### config.mk
export PLATFORM = asap7
export DESIGN_NAME = uart_receiver
export DESIGN_NICKNAME = d
export VERILOG_FILES = /design/src/rtl/uart_receiver.sv
export SDC_FILE = /design/constraint.sdc
export NUM_CORES = 1
export LEC_CHECK = 0
export BUFFER_PORTS_ARGS = -buffer_cell BUFx2_ASAP7_75t_R
export CAP_MARGIN = 20
export CORE_AREA = 1 1 12.6 10.5
export CORNER = TC
export DETAILED_ROUTE_END_ITERATION = 8
export DIE_AREA = 0 0 13.6 11.5
export GPL_TIMING_DRIVEN = 0
export PLACE_DENSITY = 0.53
export RECOVER_POWER = 50
export SETUP_SLACK_MARGIN = 20.0
export SLEW_MARGIN = 20
export SYNTH_ARGS = -nofsm -noshare
export SYNTH_HDL_FRONTEND = slang
export SYNTH_SLANG_ARGS = --single-unit
### constraint.sdc
# times in ps, capacitances in fF
create_clock -name system_clock -period 300 [get_ports system_clock]
set_input_delay 60 -clock system_clock [delete_from_list [all_inputs] [get_ports system_clock]]
set_output_delay 60 -clock system_clock [all_outputs]
set_load 0.5 [all_outputs]
### src/rtl/uart_receiver.sv
// uart_receiver: oversampled 8N1 receiver with start-glitch rejection, framing/overrun flags and a byte counter
module uart_receiver #(
  parameter int OVERSAMPLE = 16
) (
  input  logic        system_clock,
  input  logic        rst_n,
  input  logic        clock_enable,
  input  logic        rx,
  input  logic        data_ack,
  output logic [7:0]  data_out,
  output logic        data_valid,
  output logic        busy,
  output logic        framing_error,
  output logic        overrun,
  output logic [16:0] byte_counter
);
  localparam int TW = $clog2(OVERSAMPLE);
  typedef enum logic [2:0] {S_IDLE, S_START, S_DATA, S_STOP, S_WAIT_HIGH} state_t;
  state_t r_state, w_next;
  logic r_sync1, r_sync2, w_rx_s;
  logic [TW-1:0] r_tick;
  logic [2:0] r_bit;
  logic [7:0] r_shift, r_data;
  logic r_valid, r_fe, r_ovr;
  logic [16:0] r_byte_counter;
  logic w_half, w_full, w_wrap, w_stop_sample, w_deliver;
  assign w_rx_s = r_sync2;
  assign w_half = r_tick == TW'(OVERSAMPLE / 2 - 1);
  assign w_full = r_tick == TW'(OVERSAMPLE - 1);
  assign w_wrap = (r_state == S_START) ? w_half : w_full;
  assign w_stop_sample = clock_enable && r_state == S_STOP && w_full;
  assign w_deliver = w_stop_sample && w_rx_s;
  assign data_out = r_data;
  assign data_valid = r_valid;
  assign framing_error = r_fe;
  assign overrun = r_ovr;
  assign byte_counter = r_byte_counter;
  // two-flop synchronizer on the serial line, idling high
  always_ff @(posedge system_clock or negedge rst_n) begin
    if (!rst_n) begin
      r_sync1 <= 1'b1;
      r_sync2 <= 1'b1;
    end else begin
      r_sync1 <= rx;
      r_sync2 <= r_sync1;
    end
  end
  // state register
  always_ff @(posedge system_clock or negedge rst_n) begin
    if (!rst_n) r_state <= S_IDLE;
    else r_state <= w_next;
  end
  // next-state decode, only moves on oversample ticks
  always_comb begin
    w_next = r_state;
    if (clock_enable)
      case (r_state)
        S_IDLE:      if (!w_rx_s) w_next = S_START;
        S_START:     if (w_half) w_next = w_rx_s ? S_IDLE : S_DATA;
        S_DATA:      if (w_full && r_bit == 3'd7) w_next = S_STOP;
        S_STOP:      if (w_full) w_next = w_rx_s ? S_IDLE : S_WAIT_HIGH;
        S_WAIT_HIGH: if (w_rx_s) w_next = S_IDLE;
        default:     w_next = S_IDLE;
      endcase
  end
  // busy is a pure decode of the state register
  always_comb busy = r_state != S_IDLE;
  // tick/bit counters and LSB-first shift register, frozen between ticks
  always_ff @(posedge system_clock or negedge rst_n) begin
    if (!rst_n) begin
      r_tick <= '0;
      r_bit <= '0;
      r_shift <= '0;
    end else if (clock_enable) begin
      r_tick <= (r_state == S_IDLE || r_state == S_WAIT_HIGH || w_wrap) ? '0 : r_tick + 1'b1;
      if (r_state == S_START) r_bit <= '0;
      else if (r_state == S_DATA && w_full) r_bit <= r_bit + 1'b1;
      if (r_state == S_DATA && w_full) r_shift <= {w_rx_s, r_shift[7:1]};
    end
  end
  // delivery handshake, error pulses and accepted-byte count run every cycle
  always_ff @(posedge system_clock or negedge rst_n) begin
    if (!rst_n) begin
      r_data <= '0;
      r_valid <= 1'b0;
      r_fe <= 1'b0;
      r_ovr <= 1'b0;
      r_byte_counter <= '0;
    end else begin
      r_fe <= w_stop_sample && !w_rx_s;
      r_ovr <= w_deliver && r_valid && !data_ack;
      if (w_deliver && (!r_valid || data_ack)) begin
        r_data <= r_shift;
        r_valid <= 1'b1;
        r_byte_counter <= r_byte_counter + 1'b1;
      end else if (!w_deliver && data_ack) begin
        r_valid <= 1'b0;
      end
    end
  end
endmodule

### asap7_excerpts/config.mk
# From asap7/config.mk (excerpt)
# The design's config.mk overrides what is set with ?=.
export DONT_USE_CELLS          = *x1p*_ASAP7* *xp*_ASAP7*
export DONT_USE_CELLS          += SDF* ICG*
export IO_PLACER_H             ?= M4
export IO_PLACER_V             ?= M5
export MIN_ROUTING_LAYER       ?= M2
export MIN_CLK_ROUTING_LAYER   ?= M4
export MAX_ROUTING_LAYER       ?= M7
### asap7_excerpts/tech.lef
# From asap7/lef/asap7_tech_1x_201209.lef (excerpt)
LAYER M1
  TYPE ROUTING ;
  DIRECTION VERTICAL ;
  PITCH 0.036 ;
  WIDTH 0.018 ;
END M1
LAYER M2
  TYPE ROUTING ;
  DIRECTION HORIZONTAL ;
  WIDTH 0.018 ;
  PITCH 0.045 0.036 ;
END M2
LAYER M3
  TYPE ROUTING ;
  DIRECTION VERTICAL ;
  PITCH 0.036 ;
  WIDTH 0.018 ;
END M3
LAYER M4
  TYPE ROUTING ;
  DIRECTION HORIZONTAL ;
  PITCH 0.048 ;
  WIDTH 0.024 ;
END M4
LAYER M5
  TYPE ROUTING ;
  DIRECTION VERTICAL ;
  PITCH 0.048 ;
  WIDTH 0.024 ;
END M5
LAYER M6
  TYPE ROUTING ;
  DIRECTION HORIZONTAL ;
  PITCH 0.064 ;
  WIDTH 0.032 ;
END M6
LAYER M7
  TYPE ROUTING ;
  DIRECTION VERTICAL ;
  PITCH 0.064 ;
  WIDTH 0.032 ;
  TYPE ROUTING ;
  DIRECTION VERTICAL ;
END M7
# From asap7/lef/asap7sc7p5t_28_R_1x_220121a.lef (excerpt)
SITE asap7sc7p5t
  CLASS CORE ;
  SIZE 0.054 BY 0.270 ;
END asap7sc7p5t
### asap7_excerpts/setRC.tcl
# From asap7/setRC.tcl (excerpt)
# Resistance in kohm and capacitance in fF, per um of wire. Final timing uses extracted values instead.
set_layer_rc -layer M2 -resistance 4.62311E-02 -capacitance 1.84542E-01
set_layer_rc -layer M3 -resistance 3.63251E-02 -capacitance 1.53955E-01
set_layer_rc -layer M4 -resistance 2.03083E-02 -capacitance 1.89434E-01
set_layer_rc -layer M5 -resistance 1.93005E-02 -capacitance 1.71593E-01
set_layer_rc -layer M6 -resistance 1.18619E-02 -capacitance 1.76146E-01
set_layer_rc -layer M7 -resistance 1.25311E-02 -capacitance 1.47030E-01
set_wire_rc -signal -resistance 3.23151E-02 -capacitance 1.73323E-01
set_wire_rc -clock -resistance 5.13971E-02 -capacitance 1.44549E-01
### asap7_excerpts/cells.lib
/* An excerpt, not the whole library; the values are those that the flow read. It holds, for a
   selection of cell families, the type with the most total area after synthesis of the first run.
   It also covers part of the worst setup path after layout of the first run. Some of that path's
   arcs have their delay table, with only the index points near the path's slews and loads. Where
   several tables fit an arc's edges, the slowest sets its delay; tables that set no delay on this
   path are left out. All files have the units and conditions of the first. Other cells, attributes
   and tables are omitted. */
/* asap7/lib/NLDM/asap7sc7p5t_AO_RVT_TT_nldm_211120.lib.gz */
library (asap7sc7p5t_AO_RVT_TT_nldm_211120) {
  delay_model : table_lookup;
  capacitive_load_unit (1,ff);
  leakage_power_unit : "1pW";
  time_unit : "1ps";
  voltage_unit : "1V";
  nom_temperature : 25;
  nom_voltage : 0.7;
  operating_conditions (PVT_0P7V_25C) {
    process : 1;
    temperature : 25;
    voltage : 0.7;
  }
  cell (AOI21x1_ASAP7_75t_R) {
    area : 0.11664;
    leakage_power () {
      value : 126.959;
    }
    pin (Y) {
      direction : output;
      function : "(!A1 * !B) + (!A2 * !B)";
      max_capacitance : 23.04;
    }
    pin (A1) {
      direction : input;
      capacitance : 1.11252;
    }
    pin (A2) {
      direction : input;
      capacitance : 0.963289;
    }
    pin (B) {
      direction : input;
      capacitance : 1.13437;
    }
  }
}
/* asap7/lib/NLDM/asap7sc7p5t_INVBUF_RVT_TT_nldm_220122.lib.gz */
library (asap7sc7p5t_INVBUF_RVT_TT_nldm_211120) {
  lu_table_template (delay_template_7x7_x1) {
    variable_1 : input_net_transition;
    variable_2 : total_output_net_capacitance;
  }
  cell (BUFx6f_ASAP7_75t_R) {
    area : 0.1458;
    pin (Y) {
      direction : output;
      function : "A";
      max_capacitance : 184.32;
      timing () {
        related_pin : "A";
        timing_sense : positive_unate;
        timing_type : combinational;
        cell_fall (delay_template_7x7_x1) {
          index_1 ("20, 40");
          index_2 ("2.88, 5.76, 11.52");
          values ( \
            "21.2604, 23.4789, 27.2467", \
            "27.2737, 29.6023, 33.501" \
          );
        }
      }
    }
    pin (A) {
      direction : input;
      capacitance : 1.20287;
    }
  }
  cell (INVx1_ASAP7_75t_R) {
    area : 0.04374;
    leakage_power () {
      value : 51.1588;
    }
    pin (Y) {
      direction : output;
      function : "!A";
      max_capacitance : 46.08;
    }
    pin (A) {
      direction : input;
      capacitance : 0.619928;
    }
  }
}
/* asap7/lib/NLDM/asap7sc7p5t_OA_RVT_TT_nldm_211120.lib.gz */
library (asap7sc7p5t_OA_RVT_TT_nldm_211120) {
  cell (OA21x2_ASAP7_75t_R) {
    area : 0.10206;
    leakage_power () {
      value : 177.822;
    }
    pin (Y) {
      direction : output;
      function : "(A1 * B) + (A2 * B)";
      max_capacitance : 92.16;
    }
    pin (A1) {
      direction : input;
      capacitance : 0.554684;
    }
    pin (A2) {
      direction : input;
      capacitance : 0.584891;
    }
    pin (B) {
      direction : input;
      capacitance : 0.572654;
    }
  }
}
/* asap7/lib/NLDM/asap7sc7p5t_SEQ_RVT_TT_nldm_220123.lib */
library (asap7sc7p5t_SEQ_RVT_TT_nldm_220123) {
  lu_table_template (delay_template_7x7) {
    variable_1 : input_net_transition;
    variable_2 : total_output_net_capacitance;
  }
  cell (DFFASRHQNx1_ASAP7_75t_R) {
    area : 0.37908;
    leakage_power () {
      value : 288.555;
    }
    pin (QN) {
      direction : output;
      function : "IQN";
      max_capacitance : 46.08;
      timing () {
        related_pin : "CLK";
        timing_sense : non_unate;
        timing_type : rising_edge;
        cell_fall (delay_template_7x7) {
          index_1 ("20, 40");
          index_2 ("0.72, 1.44");
          values ( \
            "57.3852, 63.2169", \
            "63.0432, 68.8819" \
          );
        }
      }
    }
    pin (CLK) {
      direction : input;
      capacitance : 0.462899;
    }
    pin (D) {
      direction : input;
      capacitance : 0.561679;
    }
    pin (RESETN) {
      direction : input;
      capacitance : 0.73979;
    }
    pin (SETN) {
      direction : input;
      capacitance : 1.07945;
    }
    ff (IQN,IQNN) {
      clear : "!SETN";
      clocked_on : "CLK";
      next_state : "!D";
      preset : "!RESETN";
    }
  }
}
/* asap7/lib/NLDM/asap7sc7p5t_SIMPLE_RVT_TT_nldm_211120.lib.gz */
library (asap7sc7p5t_SIMPLE_RVT_TT_nldm_211120) {
  lu_table_template (delay_template_7x7_x1) {
    variable_1 : input_net_transition;
    variable_2 : total_output_net_capacitance;
  }
  cell (OR3x1_ASAP7_75t_R) {
    area : 0.08748;
    pin (Y) {
      direction : output;
      function : "(A) + (B) + (C)";
      max_capacitance : 46.08;
      timing () {
        related_pin : "B";
        timing_sense : positive_unate;
        timing_type : combinational;
        cell_fall (delay_template_7x7_x1) {
          index_1 ("10, 20");
          index_2 ("0.72, 1.44");
          values ( \
            "28.5706, 32.1562", \
            "30.9661, 34.5532" \
          );
        }
      }
    }
    pin (A) {
      direction : input;
      capacitance : 0.591509;
    }
    pin (B) {
      direction : input;
      capacitance : 0.553062;
    }
    pin (C) {
      direction : input;
      capacitance : 0.553348;
    }
  }
  cell (OR4x1_ASAP7_75t_R) {
    area : 0.10206;
    leakage_power () {
      value : 88.8269;
    }
    pin (Y) {
      direction : output;
      function : "(A) + (B) + (C) + (D)";
      max_capacitance : 46.08;
    }
    pin (A) {
      direction : input;
      capacitance : 0.596175;
    }
    pin (B) {
      direction : input;
      capacitance : 0.551855;
    }
    pin (C) {
      direction : input;
      capacitance : 0.547777;
    }
    pin (D) {
      direction : input;
      capacitance : 0.567232;
    }
  }
  cell (XNOR2x2_ASAP7_75t_R) {
    area : 0.16038;
    pin (Y) {
      direction : output;
      function : "(A * B) + (!A * !B)";
      max_capacitance : 92.16;
      timing () {
        related_pin : "B";
        timing_sense : negative_unate;
        timing_type : combinational;
        when : "!A";
        cell_rise (delay_template_7x7_x1) {
          index_1 ("10, 20");
          index_2 ("1.44, 2.88, 5.76");
          values ( \
            "29.7374, 33.0178, 39.0257", \
            "32.7222, 36.0274, 42.0367" \
          );
        }
      }
    }
    pin (A) {
      direction : input;
      capacitance : 0.972655;
    }
    pin (B) {
      direction : input;
      capacitance : 0.940348;
    }
  }
}
Use of the excerpt's cells after synthesis of the first run.
Instances and area: DFFASRHQNx1 (count 48, total area 18.196 um^2); AOI21x1 (count 16, total area 1.866 um^2); INVx1 (count 39, total area 1.706 um^2); OA21x2 (count 14, total area 1.429 um^2); OR4x1 (count 13, total area 1.327 um^2); XNOR2x2 (count 8, total area 1.283 um^2); OR3x1 (count 13, total area 1.137 um^2); BUFx6f (count 4, total area 0.583 um^2); other types (24) (count 85, total area 9.492 um^2); all cells (count 240, total area 37.019 um^2).

Slew, load and delay along the final worst setup path of the first run. Extracted parasitics: loads include the wires, and delays are computed at the effective capacitance, not at the whole load.

Path kind: reg-to-reg. Launch clock arrival: 58.7 ps.

Arcs: DFFASRHQNx1 (timing arc CLK to QN, transitions rise to fall, wire delay to the input 0.0 ps, slew at the input 28.3 ps, fanout 2, load 1.38 fF, cell delay 65.1 ps, output arrival 123.7 ps); OR5x2 (timing arc D to Y, transitions fall to fall, wire delay to the input 0.1 ps, slew at the input 27.0 ps, fanout 3, load 2.60 fF, cell delay 63.4 ps, output arrival 187.2 ps); OR4x1 (timing arc C to Y, transitions fall to fall, wire delay to the input 0.5 ps, slew at the input 24.7 ps, fanout 3, load 3.19 fF, cell delay 51.6 ps, output arrival 239.3 ps); BUFx6f (timing arc A to Y, transitions fall to fall, wire delay to the input 0.5 ps, slew at the input 32.6 ps, fanout 5, load 4.24 fF, cell delay 26.0 ps, output arrival 265.8 ps); OR3x1 (timing arc B to Y, transitions fall to fall, wire delay to the input 0.6 ps, slew at the input 10.7 ps, fanout 1, load 0.92 fF, cell delay 29.7 ps, output arrival 296.1 ps); XNOR2x2 (timing arc B to Y, transitions fall to rise, wire delay to the input 0.1 ps, slew at the input 13.8 ps, fanout 1, load 0.62 fF, cell delay 29.0 ps, output arrival 325.2 ps).

Arrival time: 325.2 ps. Data required time: 343.3 ps. Path slack: 18.1 ps.

==> results of run 1 <==
[kinds of logic after synthesis]
kind of cell	share of synthesized area, %
AND/OR/NAND/NOR	19.1
AO/OA/AOI/OAI	16.4
flip-flops	49.2
buffers and inverters	8.51
XOR/XNOR	6.73
other	0.118
[timing repair]
item | CTS | global route
setup endpoints to repair | 23 | 24
gates resized for setup | 6 | 5
endpoints found under the hold margin | 1 | 0
gates cloned | 1 | 0
setup buffers | 7 | 6
hold buffers | 1 | 0
pin swaps | 3 | 5
[cell type report]
type                       count  area [um2]
buffer                        14        1.60
clock inverter                 3       0.467
clock buffer                   5       0.510
inverter                      40        1.76
tap                           68        1.98
tie                           48        2.10
multi-input combinational    137        15.8
timing repair buffer          47        3.63
fill                         553        60.1
sequential                    48        18.2
[per-layer routing]
layer | wire (um) | part of all wire [%]
M7 | 0 | 0
M5 | 16 | 2.4
M6 | 0 | 0
M4 | 49 | 7.4
M3 | 297 | 45
M2 | 302 | 45
[stage by stage]
| step | setup slack (ps) | std cells | hold WS, ps | power (mW) | cell area, um2 |
|---|---|---|---|---|---|
| after floorplan | 19.1 | 287 | 33.3 | 0.361 | 39.1 |
| after global placement | 0.665 | 387 | 46.9 | 0.389 | 43.4 |
| after detailed placement | 0.624 | 387 | 47.4 | 0.388 | 43.4 |
| after CTS | 17.5 | 404 | 12.7 | 0.504 | 45.4 |
| after global routing | 10.0 | 410 | 12.4 | 0.530 | 46.0 |
| final | 18.1 | 410 | 14.2 | 0.511 | 46.0 |
[sequential cells by signal, indices dropped and copies added (netlist names)]
| signal | flops |
|---|---|
| framing_error | 1 |
| data_valid | 1 |
| data_out | 8 |
| r_sync2 | 1 |
| r_bit | 3 |
| r_sync1 | 1 |
| overrun | 1 |
| r_state | 3 |
| byte_counter | 17 |
| r_tick | 4 |
| r_shift | 8 |
[path summary, 6_finish.rpt]
path / startpoint / end / slack [ps] / depth (start not counted)
max: byte_counter[0] / byte_counter[9] / 18 / 5
min: rx / r_sync1 / 14 / 2
max reg2reg: byte_counter[0] / byte_counter[9] / 18 / 5
min reg2reg: r_sync1 / r_sync2 / 46 / 1
max in group asynchronous: rst_n / r_sync1 / 163 / 1
min in group asynchronous: rst_n / byte_counter[15] / 31 / 1
[worst reg2reg max path, delay by kind of cell, from the launching register on]
family        cells  stage delay (ps)
flops             1               65
buf+inv           1               27
simple gates      3              146
xor+xnor          1               29
[power groups by stage]
| stage | clock, mW | sequential [mW] | combinational (mW) |
|---|---|---|---|
| after global placement | 0 | 0.202 | 0.187 |
| after floorplan | 0 | 0.200 | 0.162 |
| after global routing | 0.112 | 0.197 | 0.222 |
| final | 0.104 | 0.196 | 0.212 |
| after CTS | 0.106 | 0.196 | 0.201 |
| after detailed placement | 0 | 0.202 | 0.187 |
[cell usage in the layout, fill, tap and decap left out, types with 2 or more instances in the layout]
master,count
DFFASRHQNx1,48
TIEHIx1,48
INVx1,39
BUFx2,36
BUFx3,17
AOI21x1,16
OA21x2,14
AND2x2,13
OR3x1,13
OR4x1,13
OAI21x1,8
XNOR2x2,8
BUFx6f,7
BUFx4,6
OR5x1,6
OR2x2,6
XNOR2x1,6
NAND2x1,5
OA211x2,5
AND4x1,4
NOR2x1,3
OA31x2,3
NOR3x1,3
AO21x1,2
INVx3,2
==> results.json, run 1 <==
{
  "outcome": "completed",
  "worst_pin_slew_ps": 231,
  "syn2layout_area_growth_pct": 24.3,
  "synth_seq_cells": 48,
  "pwr-share-seq_pct": 38.3,
  "drv_slew": 0,
  "path_cells": "OR5x2 -> OR4x1 -> BUFx6f -> OR3x1 -> XNOR2x2",
  "crit_required_ps": 343,
  "grt_pass1_vias": 2301,
  "critPathKind": "reg -> reg",
  "grt-ovfl-total": 0,
  "yosysUniqueCellTypes": 32,
  "p_per_area_nw_per_um2": 11100,
  "num_rows": 34,
  "syn_area_um2": 37.0,
  "ys_warn_count": 1,
  "setup_viol": 0,
  "synthTopCellsByCount": "48 x DFFASRHQNx1, 39 x INVx1, 16 x AOI21x1",
  "cp_data_arrival_time_ps": 325,
  "worstPathMaxFanout": 5,
  "period_share_pct": 94.0,
  "grt_max_degree": 49,
  "globalplace.congestion": 0.512,
  "pin_count": 34,
  "synthArstFlopShare_pct": 100,
  "dp_hpwl_um": 464,
  "drive_gt1_share_pct": 36.5,
  "htreeDepth": 2,
  "worst-path-buf-inv": 1,
  "floorplan.initialDensity_pct": 34.9,
  "n_antenna_cell": 0,
  "max_freq_mhz": 3550,
  "synthMostInstantiatedCell": "DFFASRHQNx1",
  "syn_inst": 240,
  "sw_frac_of_total_pct": 37.1,
  "dieArea_um2": 156,
  "wl_per_cell_um": 1.62,
  "rsz0062_at_grt": "true",
  "vdd_ir_drop_max_mv": 2.87,
  "ys_seq_area_share_pct": 49.2,
  "hold_class": "in -> reg",
  "cts_tree": "built",
  "clk_latency_ps": 60,
  "drt_pass1_iterations": 3,
  "cp_slowest_cell": "DFFASRHQNx1",
  "wl_um": 666,
  "crit_path_end_kind": "flip-flop",
  "cpPeakStageDelay_ps": 65,
  "drc": 0,
  "via_per_inst": 6.06,
  "hold_viol": 0,
  "syn_area_per_cell_um2": 0.154,
  "maxCapViolCount": 0,
  "period_minus_slack_ps": 282,
  "utilization_pct": 43.4,
  "nets": 346,
  "yosysTopAreaCellShare_pct": 49.2,
  "ys_top_cells_by_area": "DFFASRHQNx1 49%, AOI21x1 5.0%, INVx1 4.6%",
  "use_m3_pct": 9.81,
  "clock-root-buffer": "BUFx4",
  "die_x_um": 13.6,
  "use_m4_pct": 1.86,
  "die_height_um": 11.5,
  "start_kind": "flip-flop",
  "switchingPower_uw": 190,
  "clk_path_buf_depth": 2,
  "gr-max-usage-layer": "M2",
  "yosys_most_used_dff": "DFFASRHQNx1",
  "synth_largest_area_cell": "DFFASRHQNx1",
  "numCtsBuffers": 5,
  "ant_nets": 0,
  "grt_usage_pct": 5.58,
  "num_vias": 2486,
  "drt_iter0_drc": 50,
  "io_buffers": 32,
  "clkTransAtPathRegs_ps": 28,
  "finalClockSkew_ps": 3.92,
  "tns_ps": 0,
  "power_frac_comb_pct": 41.4,
  "p_leak_nw": 34.6,
  "pwr-share-clk_pct": 20.3,
  "core_um2": 106,
  "globalRoutem2Util_pct": 14.6,
  "slew_headroom_pct": 27.9,
  "crit_family": "simple AND/OR/NAND/NOR gates",
  "grt_pass1_wl_um": 1110,
  "p_int_uw": 321,
  "cts.sinks": 48
}
Note: power is estimated with default switching activity, not from simulation.
==> inputs of run 2 (changes only) <==
--- a/config.mk
+++ b/config.mk
@@ -5,7 +5,7 @@
 export SDC_FILE = /design/constraint.sdc
 export NUM_CORES = 1
 export LEC_CHECK = 0
-export BUFFER_PORTS_ARGS = -buffer_cell BUFx2_ASAP7_75t_R
+export BUFFER_PORTS_ARGS = -buffer_cell BUFx4_ASAP7_75t_R
 export CAP_MARGIN = 20
 export CORE_AREA = 1 1 12.6 10.5
 export CORNER = TC
==> run 2 against run 1 <==
Final area up 1.9%. Global-route usage up 0.054 points. Maximum frequency down 1.0%. Clock skew down 0.090 ps. Final cell count up 0.24%. First-iteration DRC count up 82%. Sequential cell count unchanged. Via count up 1.5%. Total power up 2.3%. Wire length up 5.4%. Sequential power about the same. Critical path type unchanged. Critical endpoint unchanged. Largest cell class unchanged.
==> results.json, run 2 (synthesis gave the netlist of run 1 again) <==
{
  "outcome": "completed",
  "hold_viol": 0,
  "dr.max_layer_used": "M5",
  "wl_m4_um": 55,
  "num_vias": 2524,
  "vdd_ir_drop_max_mv": 3.45,
  "finalClockSkew_ps": 3.83,
  "via_per_inst": 6.14,
  "finalPower_uw": 523,
  "clock-root-buffer": "BUFx4",
  "nets": 348,
  "max_freq_mhz": 3510,
  "hold_class": "in -> reg",
  "holdBufCountCts": 0,
  "p_leak_nw": 37.4,
  "globalplace.congestion": 0.513,
  "worstReg2RegStart": "byte_counter[4]",
  "ff2ff_setup_slack_ps": 15,
  "clk_path_buf_depth": 2,
  "grt_usage_pct": 5.63,
  "io_buffers": 32,
  "path_cells": "OR5x2 -> OR4x1 -> BUFx6f -> OR3x1 -> XNOR2x2",
  "die_x_um": 13.6,
  "ant_nets": 0,
  "cp-startpoint": "byte_counter[4]",
  "wl_m3_um": 326,
  "worst-path-buf-inv": 1,
  "cp_data_arrival_time_ps": 327,
  "worstHoldStart": "rx",
  "cts.sinks": 48,
  "placed_cell_area_um2": 44.3,
  "wl_per_cell_um": 1.71,
  "final_cell_mix": "48 x DFFASRHQNx1, 48 x TIEHIx1, 39 x INVx1",
  "core_um2": 106,
  "p_per_area_nw_per_um2": 11200,
  "worst_pin_slew_ps": 224,
  "grt-ovfl-total": 0,
  "drt_pass1_iterations": 4,
  "crit_required_ps": 342,
  "start_kind": "flip-flop",
  "dieArea_um2": 156,
  "cpPeakStageDelay_ps": 66,
  "crit_path_end_kind": "flip-flop",
  "clk_latency_ps": 59,
  "numCtsBuffers": 5,
  "htreeDepth": 2,
  "largest_reg_flops": 17,
  "floorplan.initialDensity_pct": 34.9,
  "drt_iter0_drc": 91,
  "nFillCells": 554,
  "drv_slew": 0,
  "fin_area_um2": 46.9,
  "wl_um": 702,
  "worstPathMaxFanout": 5,
  "maxCapViolCount": 0,
  "die_height_um": 11.5,
  "period_share_pct": 95.0,
  "pin_count": 34,
  "cp_slowest_cell": "DFFASRHQNx1",
  "dp_hpwl_um": 481,
  "syn2layout_area_growth_pct": 26.6,
  "n_antenna_cell": 0,
  "cts_tree": "built",
  "wl_m2_um": 304,
  "drc": 0,
  "drive_gt1_share_pct": 36.7,
  "setup_viol": 0,
  "utilization_pct": 44.2,
  "critPathKind": "reg -> reg",
  "num_rows": 34,
  "grt_pass1_vias": 2359,
  "crit_family": "simple AND/OR/NAND/NOR gates",
  "grt_max_degree": 49,
  "slew_headroom_pct": 30.0,
  "rsz0062_at_grt": "true",
  "clkTransAtPathRegs_ps": 27,
  "period_minus_slack_ps": 285,
  "grt_pass1_wl_um": 1140
}
## run 2: final timing paths
check | end | cells after the start
max | byte_counter[9] | 5
min | r_sync1 | 1
max reg2reg | byte_counter[9] | 5
min reg2reg | r_sync2 | 1
max in group asynchronous | r_sync1 | 1
min in group asynchronous | byte_counter[14] | 1
## run 2: final cells by class
| class | instances | area, um2 | share of cell area (%) |
|---|---|---|---|
| plain buffers | 14 | 1.59 | 3.39 |
| clock buffers | 6 | 0.685 | 1.46 |
| clock inverters | 1 | 0.102 | 0.218 |
| inverters | 40 | 1.76 | 3.76 |
| multi-input cells | 137 | 15.8 | 33.6 |
| flip-flops and latches | 48 | 18.2 | 38.8 |
| well taps | 68 | 1.98 | 4.23 |
| tie cells | 48 | 2.10 | 4.48 |
| repair buffers | 49 | 4.69 | 10.0 |
## run 2: timing repair
action,4_1_cts,5_1_grt
pin swaps,4,4
setup endpoints to repair,21,25
cloned,1,2
setup buffers,7,7
resized for setup,5,7
## run 2: through the flow
stage | hold slack (ps) | worst slack [ps] | std cells | TNS, ps
after floorplan | 33.3 | 19.1 | 287 | 0
after global placement | 47.6 | 0.0394 | 387 | 0
after detailed placement | 48.9 | -1.38 | 387 | -1.48
after CTS | 5.28 | 17.4 | 402 | 0
after global routing | 3.02 | 10.2 | 411 | 0
final | 6.52 | 15.1 | 411 | 0
## run 2: layer usage
metal,track usage (%),vias up
M7,0,-
M6,0,0
M5,1.38,0
M4,2.07,25
M3,10.2,106
M2,14.2,1443
M1,-,950
## run 2: power breakdown
part           switching [mW]  internal (mW)  leakage, nW
clock network          0.0623         0.0437        0.964
logic                   0.108          0.114         27.9
registers              0.0168          0.179         8.60
total                   0.187          0.336         37.4
==> inputs of run 3 (changes only) <==
--- a/config.mk
+++ b/config.mk
@@ -7,12 +7,12 @@
 export LEC_CHECK = 0
 export BUFFER_PORTS_ARGS = -buffer_cell BUFx4_ASAP7_75t_R
 export CAP_MARGIN = 20
-export CORE_AREA = 1 1 12.6 10.5
+export CORE_AREA = 1 1 11.3 9.5
 export CORNER = TC
 export DETAILED_ROUTE_END_ITERATION = 8
-export DIE_AREA = 0 0 13.6 11.5
+export DIE_AREA = 0 0 12.3 10.5
 export GPL_TIMING_DRIVEN = 0
-export PLACE_DENSITY = 0.53
+export PLACE_DENSITY = 0.64
 export RECOVER_POWER = 50
 export SETUP_SLACK_MARGIN = 20.0
 export SLEW_MARGIN = 20
==> constraint.sdc (replaced) <==
# times in ps, capacitances in fF
create_clock -name system_clock -period 269 [get_ports system_clock]
set_input_delay 53.8 -clock system_clock [delete_from_list [all_inputs] [get_ports system_clock]]
set_output_delay 53.8 -clock system_clock [all_outputs]
set_load 0.5 [all_outputs]
==> run 3 against run 2 <==
The run now ends with setup timing unresolved. Clock skew rose by 3.8 ps. Total power rose by 15%. Largest power group unchanged. Wire length fell by 1.3%. Non-clock buffer count rose by 20. Clock power barely moved.
==> results.json, run 3 (synthesis gave the netlist of run 1 again) <==
{
  "outcome": "finished with violations",
  "violations": "setup timing",
  "cp-endpoint": "byte_counter[9]",
  "nFillCells": 463,
  "dp_hpwl_um": 460,
  "fin_ws_ps": -17.9,
  "drive_gt1_share_pct": 42.7,
  "globalplace.congestion": 0.525,
  "setup_viol": 13,
  "grt_usage_pct": 6.96,
  "syn2layout_area_growth_pct": 35.0,
  "grt_pass1_vias": 2436,
  "cts_tree": "built",
  "ant_nets": 0,
  "drt_iter0_drc": 35,
  "core_um2": 85.9,
  "clock-root-buffer": "BUFx2",
  "num_vias": 2603,
  "fin_area_um2": 50.0,
  "crit_path_end_kind": "flip-flop",
  "htreeDepth": 2,
  "rsz0062_at_grt": "true",
  "wl_um": 693,
  "grt-ovfl-total": 0,
  "grt_max_degree": 49,
  "ff2ff_setup_slack_ps": -18,
  "worstPathMaxFanout": 5,
  "pwr-share-seq_pct": 36.4,
  "final_cell_mix": "48 x DFFASRHQNx1, 48 x TIEHIx1, 34 x INVx1",
  "utilization_pct": 58.2,
  "vdd_ir_drop_max_mv": 3.41,
  "cts.sinks": 48,
  "maxCapViolCount": 0,
  "crit_required_ps": 310,
  "drt_pass1_iterations": 2,
  "max_freq_mhz": 3490,
  "hold_viol": 0,
  "clkTransAtPathRegs_ps": 47,
  "die_x_um": 12.3,
  "cp_data_arrival_time_ps": 328,
  "num_rows": 31,
  "p_leak_nw": 44.2,
  "finalPower_uw": 600,
  "hold_class": "in -> reg",
  "period_minus_slack_ps": 287,
  "die_height_um": 10.5,
  "slew_headroom_pct": 32.0,
  "clk_latency_ps": 59,
  "start_kind": "flip-flop",
  "worst_pin_slew_ps": 218,
  "switchingPower_uw": 218,
  "numCtsBuffers": 5,
  "finalClockSkew_ps": 7.64,
  "worstHoldStart": "rx",
  "worstReg2RegStart": "byte_counter[1]",
  "clk_path_buf_depth": 2,
  "n_antenna_cell": 0,
  "largest_reg_flops": 17,
  "wl_per_cell_um": 1.63,
  "grt_pass1_wl_um": 1170,
  "r2r-end": "byte_counter[9]",
  "drc": 0,
  "p_int_uw": 381,
  "pwr-share-clk_pct": 17.2,
  "floorplan.initialDensity_pct": 43.1,
  "nets": 368,
  "drv_slew": 0,
  "seq_area_um2": 18.2,
  "io_buffers": 32,
  "pre_cts_ws_ps": -30.8,
  "sw_frac_of_total_pct": 36.4,
  "critPathKind": "reg -> reg",
  "dieArea_um2": 129,
  "r2r_cells": 5,
  "period_share_pct": 107,
  "p_per_area_nw_per_um2": 12000,
  "pin_count": 34,
  "placed_cell_area_um2": 44.5,
  "cp-startpoint": "byte_counter[1]",
  "multi_input_area_um2": 16.2,
  "power_frac_comb_pct": 46.4,
  "via_per_inst": 6.12
}
[run 3: worst min-delay path by stage]
stage                                   to  slack (ps)  depth (start not counted)
after CTS                 byte_counter[16]          12                          1
after detailed placement           r_sync2          49                          1
after floorplan                    r_sync1          27                          0
final                              r_sync1          15                          2
after global placement             r_sync2          47                          1
after global routing               r_sync1          11                          2
[run 3: repair_timing]
action                                  CTS  global route
hold endpoints to repair                  1             0
endpoints found under the setup margin   42            51
setup buffers                            22            10
resized for setup                        21            20
gates cloned                              4             0
hold buffers                              1             0
pin swaps                                18            12
[run 3: metal layers]
| layer | track usage, % | wire (um) | up-vias |
|---|---|---|---|
| M5 | 1.62 | 13 | 0 |
| M6 | 0 | 0 | 0 |
| M4 | 2.15 | 57 | 22 |
| M1 | - | - | 992 |
| M3 | 13.6 | 342 | 135 |
| M2 | 16.7 | 280 | 1454 |
| M7 | 0 | 0 | - |
[run 3: final cells by class]
| cell class | count | share of cell area [%] |
|---|---|---|
| flip-flops and latches | 48 | 36.4 |
| multi-input cells | 137 | 32.4 |
| repair buffers | 69 | 14.6 |
| tie cells | 48 | 4.20 |
| inverters | 40 | 3.88 |
| plain buffers | 14 | 3.68 |
| well taps | 62 | 3.62 |
| clock buffers | 6 | 1.08 |
| clock inverters | 1 | 0.204 |
[run 3: power groups by stage]
stage / clock network (mW) / logic, mW / registers [mW]
after floorplan: 0 / 0.182 / 0.223
after global placement: 0 / 0.211 / 0.225
after detailed placement: 0 / 0.213 / 0.225
after CTS: 0.104 / 0.259 / 0.218
after global routing: 0.110 / 0.289 / 0.220
final: 0.103 / 0.278 / 0.219
[run 3: critical path: stages, from the launching register on]
cell	delay [ps]
DFFASRHQNx1	71
OR5x2	62
OR4x1	51
BUFx6f	26
OR3x1	30
XNOR2x2	29
[run 3: through the flow]
| step | hold slack, ps | TNS [ps] | instances |
|---|---|---|---|
| after detailed placement | 49.1 | -270 | 381 |
| after floorplan | 27.1 | -45.2 | 287 |
| after global routing | 11.1 | -248 | 425 |
| final | 14.9 | -92.3 | 425 |
| after global placement | 47.0 | -261 | 381 |
| after CTS | 12.1 | -121 | 415 |
